--- src/rtl/instruction_fetch_unit_if.sv ---
// Fetch-stage bus: instruction-memory request/response, redirect input and decode handoff.
// The master side is the fetch unit; the slave side is the memory/decode environment.
interface instruction_fetch_unit_if;
  logic        imem_req_valid;
  logic        imem_req_ready;
  logic [63:0] imem_req_addr;
  logic        imem_resp_valid;
  logic [31:0] imem_resp_data;
  logic        redirect_valid;
  logic [63:0] redirect_pc;
  logic        id_ready;
  logic        id_valid;
  logic [31:0] id_instruction;
  logic [63:0] id_pc;

  modport master (
    output imem_req_valid, imem_req_addr, id_valid, id_instruction, id_pc,
    input  imem_req_ready, imem_resp_valid, imem_resp_data, redirect_valid, redirect_pc, id_ready
  );

  modport slave (
    input  imem_req_valid, imem_req_addr, id_valid, id_instruction, id_pc,
    output imem_req_ready, imem_resp_valid, imem_resp_data, redirect_valid, redirect_pc, id_ready
  );
endinterface

--- src/rtl/instruction_fetch_unit.sv ---
// RV64 IF stage: in-order word fetch with credit-limited buffering of {pc, instr}
// and redirect flushing that drops responses still in flight.
module instruction_fetch_unit #(
  parameter logic [63:0] RESET_PC  = 64'h0,
  parameter int          BUF_DEPTH = 2
) (
  input  logic                   clk,
  input  logic                   reset,
  instruction_fetch_unit_if.master bus
);
  localparam int             PTR_W = (BUF_DEPTH > 1) ? $clog2(BUF_DEPTH) : 1;
  localparam int             CNT_W = $clog2(BUF_DEPTH + 1);
  localparam logic [CNT_W:0] DEPTH = (CNT_W + 1)'(BUF_DEPTH);
  localparam logic [31:0]    NOP   = 32'h0000_0013;

  typedef enum logic {RUN, DRAIN} state_t;
  state_t state_q, state_d;

  logic [63:0]      fetch_pc, resp_pc, redirect_base;
  logic [CNT_W-1:0] outstanding, outstanding_d, drop_cnt, drop_cnt_d, occupancy;
  logic [PTR_W-1:0] rd_ptr, wr_ptr;
  logic [63:0]      buf_pc    [BUF_DEPTH];
  logic [31:0]      buf_instr [BUF_DEPTH];
  logic             req_fire, resp_fire, push, pop, head_valid;

  function automatic logic [PTR_W-1:0] ptr_inc(input logic [PTR_W-1:0] p);
    if (p == PTR_W'(BUF_DEPTH - 1)) return '0;
    return p + PTR_W'(1);
  endfunction

  assign redirect_base = bus.redirect_pc & ~64'h3;

  // Credit: buffered plus in-flight words never exceed the buffer depth.
  assign bus.imem_req_valid = !reset && !bus.redirect_valid && (state_q == RUN) &&
                              (({1'b0, occupancy} + {1'b0, outstanding}) < DEPTH);
  assign bus.imem_req_addr  = fetch_pc;

  assign req_fire   = bus.imem_req_valid && bus.imem_req_ready;
  assign resp_fire  = bus.imem_resp_valid;
  assign head_valid = (occupancy != '0);
  assign push       = resp_fire && (state_q == RUN) && !bus.redirect_valid;
  assign pop        = head_valid && bus.id_ready && !bus.redirect_valid;

  always_comb begin
    outstanding_d = outstanding;
    drop_cnt_d    = drop_cnt;
    if (req_fire && !resp_fire)      outstanding_d = outstanding + CNT_W'(1);
    else if (!req_fire && resp_fire) outstanding_d = outstanding - CNT_W'(1);
    // A redirect turns everything still in flight (after this cycle's response) into drops.
    if (bus.redirect_valid)                   drop_cnt_d = outstanding_d;
    else if (resp_fire && state_q == DRAIN)   drop_cnt_d = drop_cnt - CNT_W'(1);
    state_d = (drop_cnt_d != '0) ? DRAIN : RUN;
  end

  always_ff @(posedge clk) begin
    if (reset) begin
      state_q     <= RUN;
      fetch_pc    <= RESET_PC;
      resp_pc     <= RESET_PC;
      outstanding <= '0;
      drop_cnt    <= '0;
      occupancy   <= '0;
      rd_ptr      <= '0;
      wr_ptr      <= '0;
    end else begin
      state_q     <= state_d;
      outstanding <= outstanding_d;
      drop_cnt    <= drop_cnt_d;
      if (bus.redirect_valid) begin
        fetch_pc  <= redirect_base;
        resp_pc   <= redirect_base;
        occupancy <= '0;
        rd_ptr    <= '0;
        wr_ptr    <= '0;
      end else begin
        if (req_fire) fetch_pc <= fetch_pc + 64'd4;
        if (push) begin
          resp_pc <= resp_pc + 64'd4;
          wr_ptr  <= ptr_inc(wr_ptr);
        end
        if (pop) rd_ptr <= ptr_inc(rd_ptr);
        if (push && !pop)      occupancy <= occupancy + CNT_W'(1);
        else if (!push && pop) occupancy <= occupancy - CNT_W'(1);
      end
    end
  end

  // Buffer payload carries no reset; occupancy alone decides what is valid.
  always_ff @(posedge clk) begin
    if (push) begin
      buf_pc[wr_ptr]    <= resp_pc;
      buf_instr[wr_ptr] <= bus.imem_resp_data;
    end
  end

  assign bus.id_valid       = head_valid;
  assign bus.id_instruction = head_valid ? buf_instr[rd_ptr] : NOP;
  assign bus.id_pc          = head_valid ? buf_pc[rd_ptr] : 64'h0;

  a_no_overflow: assert property (@(posedge clk) disable iff (reset)
    !(push && !pop && occupancy == CNT_W'(BUF_DEPTH)));
endmodule
--- src/flat_wrapper.sv ---
// flat-port wrapper written by rule: the top's interface ports become plain ports
module instruction_fetch_unit_flat 
#(
  parameter logic [63:0] RESET_PC  = 64'h0,
  parameter int          BUF_DEPTH = 2
)
  (clk, reset, bus_imem_req_valid, bus_imem_req_addr, bus_id_valid, bus_id_instruction, bus_id_pc, bus_imem_req_ready, bus_imem_resp_valid, bus_imem_resp_data, bus_redirect_valid, bus_redirect_pc, bus_id_ready);
  instruction_fetch_unit_if bus_i ();
  input  logic clk;
  input  logic reset;
  output wire logic [$bits(bus_i.imem_req_valid)-1:0] bus_imem_req_valid;
  output wire logic [$bits(bus_i.imem_req_addr)-1:0] bus_imem_req_addr;
  output wire logic [$bits(bus_i.id_valid)-1:0] bus_id_valid;
  output wire logic [$bits(bus_i.id_instruction)-1:0] bus_id_instruction;
  output wire logic [$bits(bus_i.id_pc)-1:0] bus_id_pc;
  input wire logic [$bits(bus_i.imem_req_ready)-1:0] bus_imem_req_ready;
  input wire logic [$bits(bus_i.imem_resp_valid)-1:0] bus_imem_resp_valid;
  input wire logic [$bits(bus_i.imem_resp_data)-1:0] bus_imem_resp_data;
  input wire logic [$bits(bus_i.redirect_valid)-1:0] bus_redirect_valid;
  input wire logic [$bits(bus_i.redirect_pc)-1:0] bus_redirect_pc;
  input wire logic [$bits(bus_i.id_ready)-1:0] bus_id_ready;
  assign bus_imem_req_valid = bus_i.imem_req_valid;
  assign bus_imem_req_addr = bus_i.imem_req_addr;
  assign bus_id_valid = bus_i.id_valid;
  assign bus_id_instruction = bus_i.id_instruction;
  assign bus_id_pc = bus_i.id_pc;
  assign bus_i.imem_req_ready = bus_imem_req_ready;
  assign bus_i.imem_resp_valid = bus_imem_resp_valid;
  assign bus_i.imem_resp_data = bus_imem_resp_data;
  assign bus_i.redirect_valid = bus_redirect_valid;
  assign bus_i.redirect_pc = bus_redirect_pc;
  assign bus_i.id_ready = bus_id_ready;
  instruction_fetch_unit #(.RESET_PC(RESET_PC), .BUF_DEPTH(BUF_DEPTH)) u_core (.clk(clk), .reset(reset), .bus(bus_i));
endmodule
--- config.mk ---
export PLATFORM = ihp-sg13g2
export DESIGN_NAME = instruction_fetch_unit_flat
export DESIGN_NICKNAME = d
export VERILOG_FILES = /design/src/rtl/instruction_fetch_unit_if.sv /design/src/rtl/instruction_fetch_unit.sv /design/src/flat_wrapper.sv
export SDC_FILE = /design/constraint.sdc
export NUM_CORES = 1
export LEC_CHECK = 0
export ABC_AREA = 1
export BUFFER_PORTS_ARGS = -buffer_cell sg13g2_buf_4
export CAP_MARGIN = 40
export CELL_PAD_IN_SITES_DETAIL_PLACEMENT = 2
export CELL_PAD_IN_SITES_GLOBAL_PLACEMENT = 2
export CORE_MARGIN = 25
export CORE_UTILIZATION = 37
export DETAILED_ROUTE_END_ITERATION = 8
export PLACE_DENSITY_LB_ADDON = 0.1
export SLEW_MARGIN = 5
export SYNTH_ARGS = -nofsm -noshare
export SYNTH_HDL_FRONTEND = slang
export SYNTH_SLANG_ARGS = --single-unit
export TNS_END_PERCENT = 1
--- constraint.sdc ---
create_clock -name clk -period 3.1 [get_ports clk]
set_clock_uncertainty 0.2 [all_clocks]
set_input_delay 0.465 -clock clk [delete_from_list [all_inputs] [get_ports clk]]
set_output_delay 0.465 -clock clk [all_outputs]
set_load 0.03 [all_outputs]
==> metrics.md, run 1 <==
| Metric | Value |
|---|---|
| Status | `finished clean` |
| DIE HEIGHT | `340.3 microns` |
| DR DRC count | `0` |
| Warnings from Yosys | `1` |
| Slew Limit Fails | `0` |
| Dpl cells | `2776` |
| Min-delay worst type | `reg2reg` |
| RSZ-0062 raised after global routing | `yes` |
| First-pass GRT wire length | `132.3 mm` |
| Synth Flop Type | `dfrbpq_1` |
| Tot GR Track Use | `9.734%` |
| Seq/Total Area, Yosys | `50.61%` |
| Min Tclk post-route | `3040 ps` |
| WHS Path Cells | `2` |
| Register bit total from synthesis | `322` |
| Layout cell share with drive strength beyond 1 | `13.88%` |
| Htree depth | `3` |
| Vias | `16090` |
| Final GP Congestion | `0.5298` |
| # hold bufs at CTS | `0` |
| Initial antenna violation count | `0` |
| CP peak stage delay | `210 ps` |
| I/O pin count | `264` |
| Crit start category | `flop` |
| WP data required | `3060 ps` |
| GR Util Metal4 | `0.01092%` |
| Core ar. | `83150 sq um` |
| TritonCTS clock tree | `built` |
| IO Port Bufs | `257` |
| Total length of routed wires | `87.65 mm` |
| Rows | `76` |
| Most used cell, CP | `nor3_2` |
| Slowest cell on the critical path | `nand4_1` |
| Share of Yosys cell area claimed by the top area cell type | `50.61%` |
| Worst Reg-to-Reg Cells | `19` |
| Netlist Area Pre-Place | `31170 sq um` |
| CTS Buffer Depth | `3` |
| Syn_area_per_cell | `14.38 sq um` |
| Antenna Cells | `0` |
| Routed Antenna Nets | `0` |
| Capturing point of the worst reg2reg path | `u_core.resp_pc[59]$_SDFFE_PP0P_` |
| Max-fanout violation count | `0` |
| Metal3 wire len | `38.25 mm` |
| Tot Pwr | `12.14 mW` |
| GRT overflow | `0` |
| Worst slew pin tran | `497.3 ps` |
| Worst reg2reg startpoint | `u_core.resp_pc[5]$_SDFFE_PP0P_` |
| Metal4 wire length | `902 microns` |
| Number of vias per cell | `5.668` |
| Die span in x | `340.3 microns` |
| Largest net degree at the start of global routing | `9` |
| Pwr per Cell Area | `302.6 nW/um^2` |
| Hold Path End | `u_core.buf_instr[0][4]$_DFFE_PP_` |
| Post-Syn Instances | `2167` |
| DIE AREA | `115800 sq um` |
| Reg2reg setup slack | `60 ps` |
| Nets | `2934` |
| Most area-consuming cells after synthesis | `dfrbpq_1 (51%), o21ai_1 (9.2%), nand2_1 (7.8%)` |
| Clock sink total | `322` |
| Largest area contributor in the netlist | `dfrbpq_1` |
| Worst hold start | `u_core.buf_instr[0][4]$_DFFE_PP_` |
| Worst EP arrival | `3000 ps` |
| Detailed Route Iter0 Violations | `777` |
| Router iterations before antenna repair | `4` |
| P&R area growth vs syn | `28.71%` |
| Worst hold slack | `86.19 ps` |
| Crit-path max FO | `6` |
| Clock Latency Late Sink | `280 ps` |
| Max-Cap Viols | `0` |
| Grt peak-use layer | `Metal2` |
| Layout Cells excl Fill | `2838` |
| # Taps | `0` |
| Peak supply drop | `10600 uV` |
| GRT Metal3 Usage | `15.32%` |
| FMAX | `328.9 MHz` |
| Initial core utilization | `37.49%` |
| Total CTS buffers | `50` |
| Vias in the first global route | `17750` |
| Synth unique cells | `37` |
| Setup violators final | `0` |
| Metal2 WL | `48.50 mm` |
| Final worst path period share | `98.08%` |
| DR WL/cell | `30.89 microns` |
| Critical path, cell by cell | `inv_2, nor3_2, nand4_1, nor3_2, nand4_1, nor3_2, nand4_1, buf_2, nor3_2, nand4_1, buf_4, nor3_2, nand4_1, buf_4, nor3_2, a21oi_1, a21oi_1, nand2_1, a21oi_1` |
| DP Wirelength | `71.20 mm` |
| Crit path kind | `reg2reg` |
| GRT Metal2 Usage | `24.51%` |
| Final hold violations | `0` |
| Relative slew slack | `80.17%` |
| Leakage | `2843 nW` |
| Root buffer cell | `buf_16` |
| Clock slew seen by the registers of the worst setup and hold paths | `30 ps` |
| Crit. End Element | `flop` |
## through the flow
step	worst slack, ps	setup TNS, ps	area [sq um]	utilization, %
2_1_floorplan	321.4	0	33520	-
3_3_place_gp	68.76	0	37360	44.93
3_5_place_dp	-25.57	-57.76	37360	44.93
4_1_cts	-11.71	-17.75	40010	48.11
5_1_grt	-217.6	-2316	40120	48.25
6_report	59.57	0	40120	48.25
## registers in the layout (all words and copies together), names as in the netlist, 2 cells and up, named ones only
signal	cells
u_core.buf_pc	124
u_core.buf_instr	64
u_core.bus.imem_req_addr	62
u_core.resp_pc	62
u_core.drop_cnt	2
u_core.occupancy	2
u_core.outstanding	2
## routing by layer
metal	part of all wire (%)	up-vias
Metal3	44	160
Metal4	1.0	0
Metal1	-	8437
Metal2	55	7489
Metal5	0	-
## layout make-up
| cell class | count | area (sq um) |
|---|---|---|
| Multi-Input combinational cell | 1339 | 12150 |
| Tie cell | 326 | 2366 |
| Clock buffer | 58 | 2631 |
| Sequential cell | 322 | 15780 |
| Inverter | 297 | 1629 |
| Timing Repair Buffer | 496 | 5565 |
| Fill cell | 5495 | 43030 |
## cell usage in the layout, fill, tap and decap left out, types with 9 or more instances in the layout
master / synthesis / layout
nand2_1: 335 / 333
tiehi: 1 / 322
dfrbpq_1: 322 / 321
o21ai_1: 315 / 315
inv_1: 295 / 292
a21oi_1: 263 / 263
buf_4: 4 / 261
buf_1: 187 / 212
nand3_1: 95 / 95
a22oi_1: 88 / 88
buf_16: 0 / 58
nor2_1: 59 / 54
nor3_1: 39 / 32
nand4_1: 31 / 31
xnor2_1: 28 / 28
buf_2: 7 / 21
nor2_2: 12 / 17
nor3_2: 7 / 14
nand2_2: 7 / 9
## worst max-delay path, delay by kind of cell (launching register included)
kind	cells	cell delay, ps
AO/OA/AOI/OAI	3	330
buffers and inverters	4	420
flip-flops	1	200
AND/OR/NAND/NOR	12	1760
## cells in the mapped netlist, types with 8 or more instances
cell and number:
o21ai_1 315, nor3_1 39, nor2_2 12, dfrbpq_1 322
a21oi_1 263, nor2_1 59, buf_1 187, nand3_1 95
nand4_1 31, nor4_1 9, a221oi_1 8, a22oi_1 88
inv_1 295, buf_8 9, xnor2_1 28, nand2_1 335
## what timing repair did
action | in CTS | in global routing
pin swaps | 2 | 6
gates cloned | 0 | 0
setup endpoints to repair | 5 | 44
setup buffers | 2 | 2
gates resized for setup | 0 | 22
## kinds of logic (layout without fill, tap and decap cells)
group | count (synthesis) | count (layout) | synth area share [%]
AO/OA/AOI/OAI | 682 | 682 | 20.59
XOR/XNOR | 34 | 34 | 1.583
buffers and inverters | 504 | 851 | 10.64
flip-flops | 322 | 322 | 50.61
multiplexers | 1 | 1 | 0.05821
other | 2 | 326 | 0.04657
AND/OR/NAND/NOR | 622 | 622 | 16.47
## report_power, final
part	internal, mW	switching (mW)
sequential	6.60	0.237
clock	2.72	1.35
combinational	0.456	0.773
## worst max-delay path by stage
stage / slack (ps) / end / startpoint
floorplan: 320 / u_core.bus.imem_req_addr[46]$_SDFFE_PP0P_ / u_core.bus.imem_req_addr[2]$_SDFFE_PP0P_
global placement: 70 / u_core.resp_pc[59]$_SDFFE_PP0P_ / u_core.resp_pc[4]$_SDFFE_PP0P_
detailed placement: -30 / u_core.resp_pc[59]$_SDFFE_PP0P_ / u_core.resp_pc[4]$_SDFFE_PP0P_
CTS: -10 / u_core.resp_pc[62]$_SDFFE_PP0P_ / u_core.resp_pc[4]$_SDFFE_PP0P_
global route: -220 / u_core.resp_pc[62]$_SDFFE_PP0P_ / u_core.resp_pc[3]$_SDFFE_PP0P_
finish: 60 / u_core.resp_pc[59]$_SDFFE_PP0P_ / u_core.resp_pc[5]$_SDFFE_PP0P_
Note: power is estimated with default switching activity, not from simulation.
==> run 2: changes to the inputs <==
--- a/config.mk
+++ b/config.mk
@@ -10,6 +10,7 @@
 export CAP_MARGIN = 40
 export CELL_PAD_IN_SITES_DETAIL_PLACEMENT = 2
 export CELL_PAD_IN_SITES_GLOBAL_PLACEMENT = 2
+export CORE_ASPECT_RATIO = 1.2
 export CORE_MARGIN = 25
 export CORE_UTILIZATION = 37
 export DETAILED_ROUTE_END_ITERATION = 8
==> metrics.md, run 2 (synthesized netlist as in run 1, its figures left out) <==
| Metric | Value |
|---|---|
| First-pass GRT wire length | `133.0 mm` |
| End-of-flow core utilization | `48.91%` |
| Worst reg2reg startpoint | `u_core.resp_pc[2]$_SDFFE_PP0P_` |
| Clock Latency Late Sink | `290 ps` |
| # hold bufs at CTS | `0` |
| Crit start category | `flop` |
| Tot Pwr | `12.17 mW` |
| Vias in the first global route | `17640` |
| Setup_tns | `0 ps` |
| Area post-placement | `37420 sq um` |
| Final GP Congestion | `0.5470` |
| Largest net degree at the start of global routing | `9` |
| Pwr per Cell Area | `300.0 nW/um^2` |
| DR WL/cell | `30.99 microns` |
| Biggest regs | `u_core.buf_pc: 124 flops, u_core.buf_instr: 64 flops` |
| DP Wirelength | `71.48 mm` |
| Tot GR Track Use | `9.845%` |
| DIE HEIGHT | `368.0 microns` |
| Vias | `16240` |
| Layout cell share with drive strength beyond 1 | `14.32%` |
| IO Port Bufs | `257` |
| Max FFs per register | `124` |
| Htree depth | `3` |
| FMAX | `328.1 MHz` |
| Crit. End Element | `flop` |
| GRT overflow | `0` |
| Detailed Route Iter0 Violations | `690` |
| WP data required | `3060 ps` |
| RSZ-0062 raised after global routing | `yes` |
| Antenna Cells | `0` |
| DIE AREA | `115900 sq um` |
| Total CTS buffers | `50` |
| Worst EP arrival | `3010 ps` |
| Number of vias per cell | `5.631` |
| Routed Antenna Nets | `0` |
| Relative slew slack | `81.92%` |
| Setup violators final | `0` |
| Initial antenna violation count | `0` |
| # Taps | `0` |
| Dpl ws | `-148.8 ps` |
| Initial core utilization | `37.57%` |
| Final worst path period share | `98.33%` |
| Largest Register | `u_core.buf_pc` |
| Max-Cap Viols | `0` |
| Crit path kind | `reg2reg` |
| Clock sink total | `322` |
| I/O pin count | `264` |
| Min-delay worst type | `reg2reg` |
| Peak supply drop | `9943 uV` |
| Worst hold start | `u_core.buf_pc[0][53]$_DFFE_PP_` |
| Die span in x | `315.0 microns` |
| Status | `finished clean` |
| Worst slew pin tran | `453.4 ps` |
| Clock slew seen by the registers of the worst setup and hold paths | `30 ps` |
| Core ar. | `82980 sq um` |
| Worst Setup SP | `u_core.resp_pc[2]$_SDFFE_PP0P_` |
| Crit-path max FO | `4` |
| CTS Buffer Depth | `3` |
| Crit path setup slack, layout | `51.79 ps` |
| DR DRC count | `0` |
| Root buffer cell | `buf_16` |
| Leakage | `2801 nW` |
| Design Area, Final | `40580 sq um` |
| Max-fanout violation count | `0` |
| Min Tclk post-route | `3048 ps` |
| Rows | `83` |
| Final hold violations | `0` |
| Nets | `2980` |
| Most frequent cells in the layout | `nand2_1 (331), tiehi (322), dfrbpq_1 (316)` |
| Slew Limit Fails | `0` |
| P&R area growth vs syn | `30.19%` |
| Commonest non-fill, non-tap cell in the layout | `nand2_1` |
| Total length of routed wires | `89.36 mm` |
| TritonCTS clock tree | `built` |
| Router iterations before antenna repair | `4` |
## run 2: cell types whose count changed in the layout (fill, tap and decap cells not counted), moves of 2 or more
cell / before / now
a21oi_1: 263 / 259
a21oi_2: 1 / 5
buf_1: 212 / 249
buf_2: 21 / 24
buf_4: 261 / 263
buf_8: 2 / 6
dfrbpq_1: 321 / 316
dfrbpq_2: 1 / 6
nand2_1: 333 / 331
nand2_2: 9 / 11
## run 2: path summary, 6_finish.rpt
| path | to | slack (ps) | cells after the start |
|---|---|---|---|
| worst max-delay path | u_core.resp_pc[60]$_SDFFE_PP0P_ | 50 | 21 |
| worst min-delay path | u_core.buf_pc[0][53]$_DFFE_PP_ | 90 | 2 |
| worst max register to register | u_core.resp_pc[60]$_SDFFE_PP0P_ | 50 | 21 |
| worst min register to register | u_core.buf_pc[0][53]$_DFFE_PP_ | 90 | 2 |
## run 2: repair_timing
| item | in CTS | in global routing |
|---|---|---|
| setup buffers | 5 | 39 |
| resized for setup | 1 | 35 |
| pin swaps | 3 | 27 |
| setup endpoints to repair | 13 | 48 |
## run 2: layout make-up
class	instances	area, sq um
Fill cell	5488	42400
Multi-Input combinational cell	1339	12190
Inverter	297	1628
Sequential cell	322	15790
Timing Repair Buffer	542	5984
Clock buffer	58	2631
Tie cell	326	2366
## run 2: metal layers
metal	global-route usage [%]	wire length [microns]	up-vias
Metal1	-	-	8546
Metal2	23.99	47910	7547
Metal3	16.02	40400	146
Metal4	0.08343	1053	0
Metal5	0	0	-
## run 2: worst max-delay path, cell delays in order (launching register included)
cell,delay (ps)
dfrbpq_2,200
nand2_2,90
nor3_2,150
nand4_1,180
nor3_2,150
nand4_1,190
nor3_2,170
nand4_1,120
buf_4,110
nor3_2,130
nand4_1,120
buf_2,110
buf_2,80
nor2_2,120
nand2_2,100
nor2_2,100
nand4_1,150
nor2_1,140
nand2_1,80
xnor2_1,80
nand2_1,70
a21oi_2,70
## run 2: metrics by stage
stage          std cells  hold slack, ps
6_report            2884           89.30
3_5_place_dp        2782           82.21
4_1_cts             2845           81.75
2_1_floorplan       2491           62.60
3_3_place_gp        2782           69.73
5_1_grt             2884           95.73
## run 2: where the power goes
| part | total, mW | internal, mW | switching (mW) |
|---|---|---|---|
| clock network | 4.10 | 2.72 | 1.38 |
| registers | 6.84 | 6.60 | 0.241 |
| logic | 1.23 | 0.462 | 0.773 |
| total | 12.2 | 9.78 | 2.39 |
==> run 3: changes to the inputs <==
--- a/config.mk
+++ b/config.mk
@@ -6,14 +6,14 @@
 export NUM_CORES = 1
 export LEC_CHECK = 0
 export ABC_AREA = 1
-export BUFFER_PORTS_ARGS = -buffer_cell sg13g2_buf_4
 export CAP_MARGIN = 40
 export CELL_PAD_IN_SITES_DETAIL_PLACEMENT = 2
 export CELL_PAD_IN_SITES_GLOBAL_PLACEMENT = 2
 export CORE_ASPECT_RATIO = 1.2
 export CORE_MARGIN = 25
-export CORE_UTILIZATION = 37
+export CORE_UTILIZATION = 40
 export DETAILED_ROUTE_END_ITERATION = 8
+export DONT_BUFFER_PORTS = 1
 export PLACE_DENSITY_LB_ADDON = 0.1
 export SLEW_MARGIN = 5
 export SYNTH_ARGS = -nofsm -noshare
==> metrics.md, run 3 (synthesized netlist as in run 1, its figures left out) <==
| Metric | Value |
|---|---|
| Status | `finished, violations left` |
| Failing checks | `negative setup slack` |
| RSZ-0062 raised after global routing | `yes` |
| Die span in x | `304.8 microns` |
| Crit-path max FO | `5` |
| WHS Path Cells | `1` |
| TritonCTS clock tree | `built` |
| DR DRC count | `0` |
| Detailed Route Iter0 Violations | `723` |
| P&R area growth vs syn | `16.14%` |
| Area post-placement | `33310 sq um` |
| Crit path setup slack, layout | `-55.04 ps` |
| Largest Register | `u_core.buf_pc` |
| GRT overflow | `0` |
| Tot GR Track Use | `9.989%` |
| Routed Antenna Nets | `0` |
| Setup violators final | `9` |
| Final GP Congestion | `0.5534` |
| Number of vias per cell | `5.907` |
| Crit path kind | `reg2reg` |
| CP peak stage delay | `220 ps` |
| Dpl cells | `2483` |
| # Taps | `0` |
| Crit. End Element | `flop` |
| Initial antenna violation count | `0` |
| Relative slew slack | `80.48%` |
| Top delay family on crit path | `simple AND/OR/NAND/NOR gates` |
| Design Area, Final | `36200 sq um` |
| I/O pin count | `264` |
| IO Port Bufs | `0` |
| Root buffer cell | `buf_16` |
| Rows | `80` |
| Min Tclk post-route | `3155 ps` |
| Htree depth | `3` |
| DP Wirelength | `65.73 mm` |
| Max-Cap Viols | `0` |
| Biggest regs | `u_core.buf_pc: 124 flops, u_core.buf_instr: 64 flops` |
| WP data required | `3050 ps` |
| Commonest non-fill, non-tap cell in the layout | `nand2_1` |
| Worst Reg-to-Reg Cells | `22` |
| Clock sink total | `322` |
| Nets | `2656` |
| Most frequent cells in the layout | `nand2_1 (333), tiehi (322), dfrbpq_1 (320)` |
| Share of power burned in registers | `57.7%` |
| Router iterations before antenna repair | `4` |
| Peak supply drop | `14070 uV` |
| Largest net degree at the start of global routing | `130` |
| Final worst path period share | `101.8%` |
| Leakage | `2625 nW` |
| Fill cell count | `5125` |
| Pwr per Cell Area | `329.1 nW/um^2` |
| DIE HEIGHT | `355.8 microns` |
| Clock power frac | `34.3%` |
| Critical path, cell by cell | `nand2_2, nor3_2, nand4_1, buf_2, nor3_2, nand4_1, nor3_2, nand4_1, buf_4, nor3_2, nand4_1, buf_2, buf_8, nor2_2, nand2_2, nor2_2, nand3_1, nor3_1, buf_2, nand4_1, nand3_1, a21oi_1` |
| Sw Ratio | `19.08%` |
| Worst EP arrival | `3110 ps` |
| Most used cell, CP | `nand4_1` |
| Initial core utilization | `40.60%` |
| Clock Latency Late Sink | `280 ps` |
| Worst hold start | `reset` |
| CTS Buffer Depth | `3` |
| Capturing point of the worst reg2reg path | `u_core.resp_pc[62]$_SDFFE_PP0P_` |
| Comb pwr share | `8.0%` |
| DIE AREA | `108500 sq um` |
| Layout cell share with drive strength beyond 1 | `4.961%` |
| Slew Limit Fails | `0` |
| Total length of routed wires | `84.18 mm` |
| Final hold violations | `0` |
| Sequential cell area | `15780 sq um` |
| Slowest cell on the critical path | `nand4_1` |
| Max FFs per register | `124` |
| Max-fanout violation count | `0` |
| Worst hold slack | `50.67 ps` |
| First-pass GRT wire length | `125.6 mm` |
| Switching power total | `2.273 mW` |
| Hold Path End | `u_core.bus.imem_req_addr[19]$_SDFFE_PP0P_` |
| Reg2reg setup slack | `-60 ps` |
| CP bufs+invs | `5` |
| Worst slew pin tran | `489.5 ps` |
| Worst reg2reg startpoint | `u_core.resp_pc[2]$_SDFFE_PP0P_` |
| Core ar. | `76790 sq um` |
| Vias in the first global route | `16360` |
| Pint | `9.639 mW` |
| Antenna Cells | `0` |
| Min-delay worst type | `in2reg` |
| DR WL/cell | `32.88 microns` |
| Total CTS buffers | `50` |
| Vias | `15120` |
| Crit start category | `flop` |
| Layout Cells excl Fill | `2560` |
| Clock slew seen by the registers of the worst setup and hold paths | `30 ps` |
| Multi-input logic area | `12120 sq um` |
| FMAX | `317.0 MHz` |
## run 3: cell count changes in the layout (fill, tap and decap cells not counted), sizes merged
cell / delta
buf: -324
## run 3: timing repair
item	in CTS	in global routing
hold buffers	0	0
setup buffers	8	11
endpoints found under the setup margin	24	49
resized for setup	3	15
pin swaps	4	14
## run 3: area by class of cell
cell class / count / area share (%)
Clock buffer: 58 / 7.267
Inverter: 297 / 4.491
Multi-Input combinational cell: 1339 / 33.48
Sequential cell: 322 / 43.58
Tie cell: 326 / 6.536
Timing Repair Buffer: 218 / 4.646
## run 3: layer usage
layer	GRT usage, %	wire, microns	up-vias
Metal2	24.31	44730	7094
Metal1	-	-	7883
Metal5	0	37	-
Metal3	16.34	38420	144
Metal4	0.08628	995	2
## run 3: worst max-delay path by stage
stage / depth (start not counted) / slack [ps] / start / to
after floorplan: 22 / 320 / u_core.bus.imem_req_addr[2]$_SDFFE_PP0P_ / u_core.bus.imem_req_addr[46]$_SDFFE_PP0P_
after global placement: 18 / -100 / u_core.resp_pc[2]$_SDFFE_PP0P_ / u_core.resp_pc[63]$_SDFFE_PP0P_
after detailed placement: 17 / -300 / u_core.resp_pc[3]$_SDFFE_PP0P_ / u_core.resp_pc[63]$_SDFFE_PP0P_
after CTS: 22 / -10 / u_core.resp_pc[5]$_SDFFE_PP0P_ / u_core.resp_pc[60]$_SDFFE_PP0P_
after global routing: 22 / -380 / u_core.resp_pc[2]$_SDFFE_PP0P_ / u_core.resp_pc[60]$_SDFFE_PP0P_
final: 22 / -60 / u_core.resp_pc[2]$_SDFFE_PP0P_ / u_core.resp_pc[62]$_SDFFE_PP0P_
## run 3: stage by stage
step	utilization [%]	setup TNS [ps]	power, mW	setup WS, ps
finish	47.15	-280.3	11.91	-55.04
global placement	43.39	-325.3	7.792	-98.73
global route	47.15	-10030	12.32	-376.5
detailed placement	43.39	-2403	7.867	-297.4
CTS	46.94	-25.75	11.97	-12.21
floorplan	-	0	7.586	321.4
## run 3: power by group through the flow
stage          logic [mW]  registers (mW)  clock network, mW
6_report            0.951            6.88               4.09
5_1_grt              1.10            6.93               4.29
4_1_cts             0.955            6.89               4.13
3_5_place_dp        0.941            6.93                  0
3_3_place_gp        0.888            6.90                  0
2_1_floorplan       0.772            6.81                  0
## run 3: worst reg2reg max path, stage delays in order, from the launching register on
cell and delay, ps:
dfrbpq_2 200, nand2_2 70, nor3_2 130, nand4_1 120
buf_2 120, nor3_2 150, nand4_1 220, nor3_2 170
nand4_1 130, buf_4 120, nor3_2 150, nand4_1 150
buf_2 140, buf_8 90, nor2_2 100, nand2_2 90
nor2_2 90, nand3_1 130, nor3_1 120, buf_2 130
nand4_1 100, nand3_1 60, a21oi_1 60
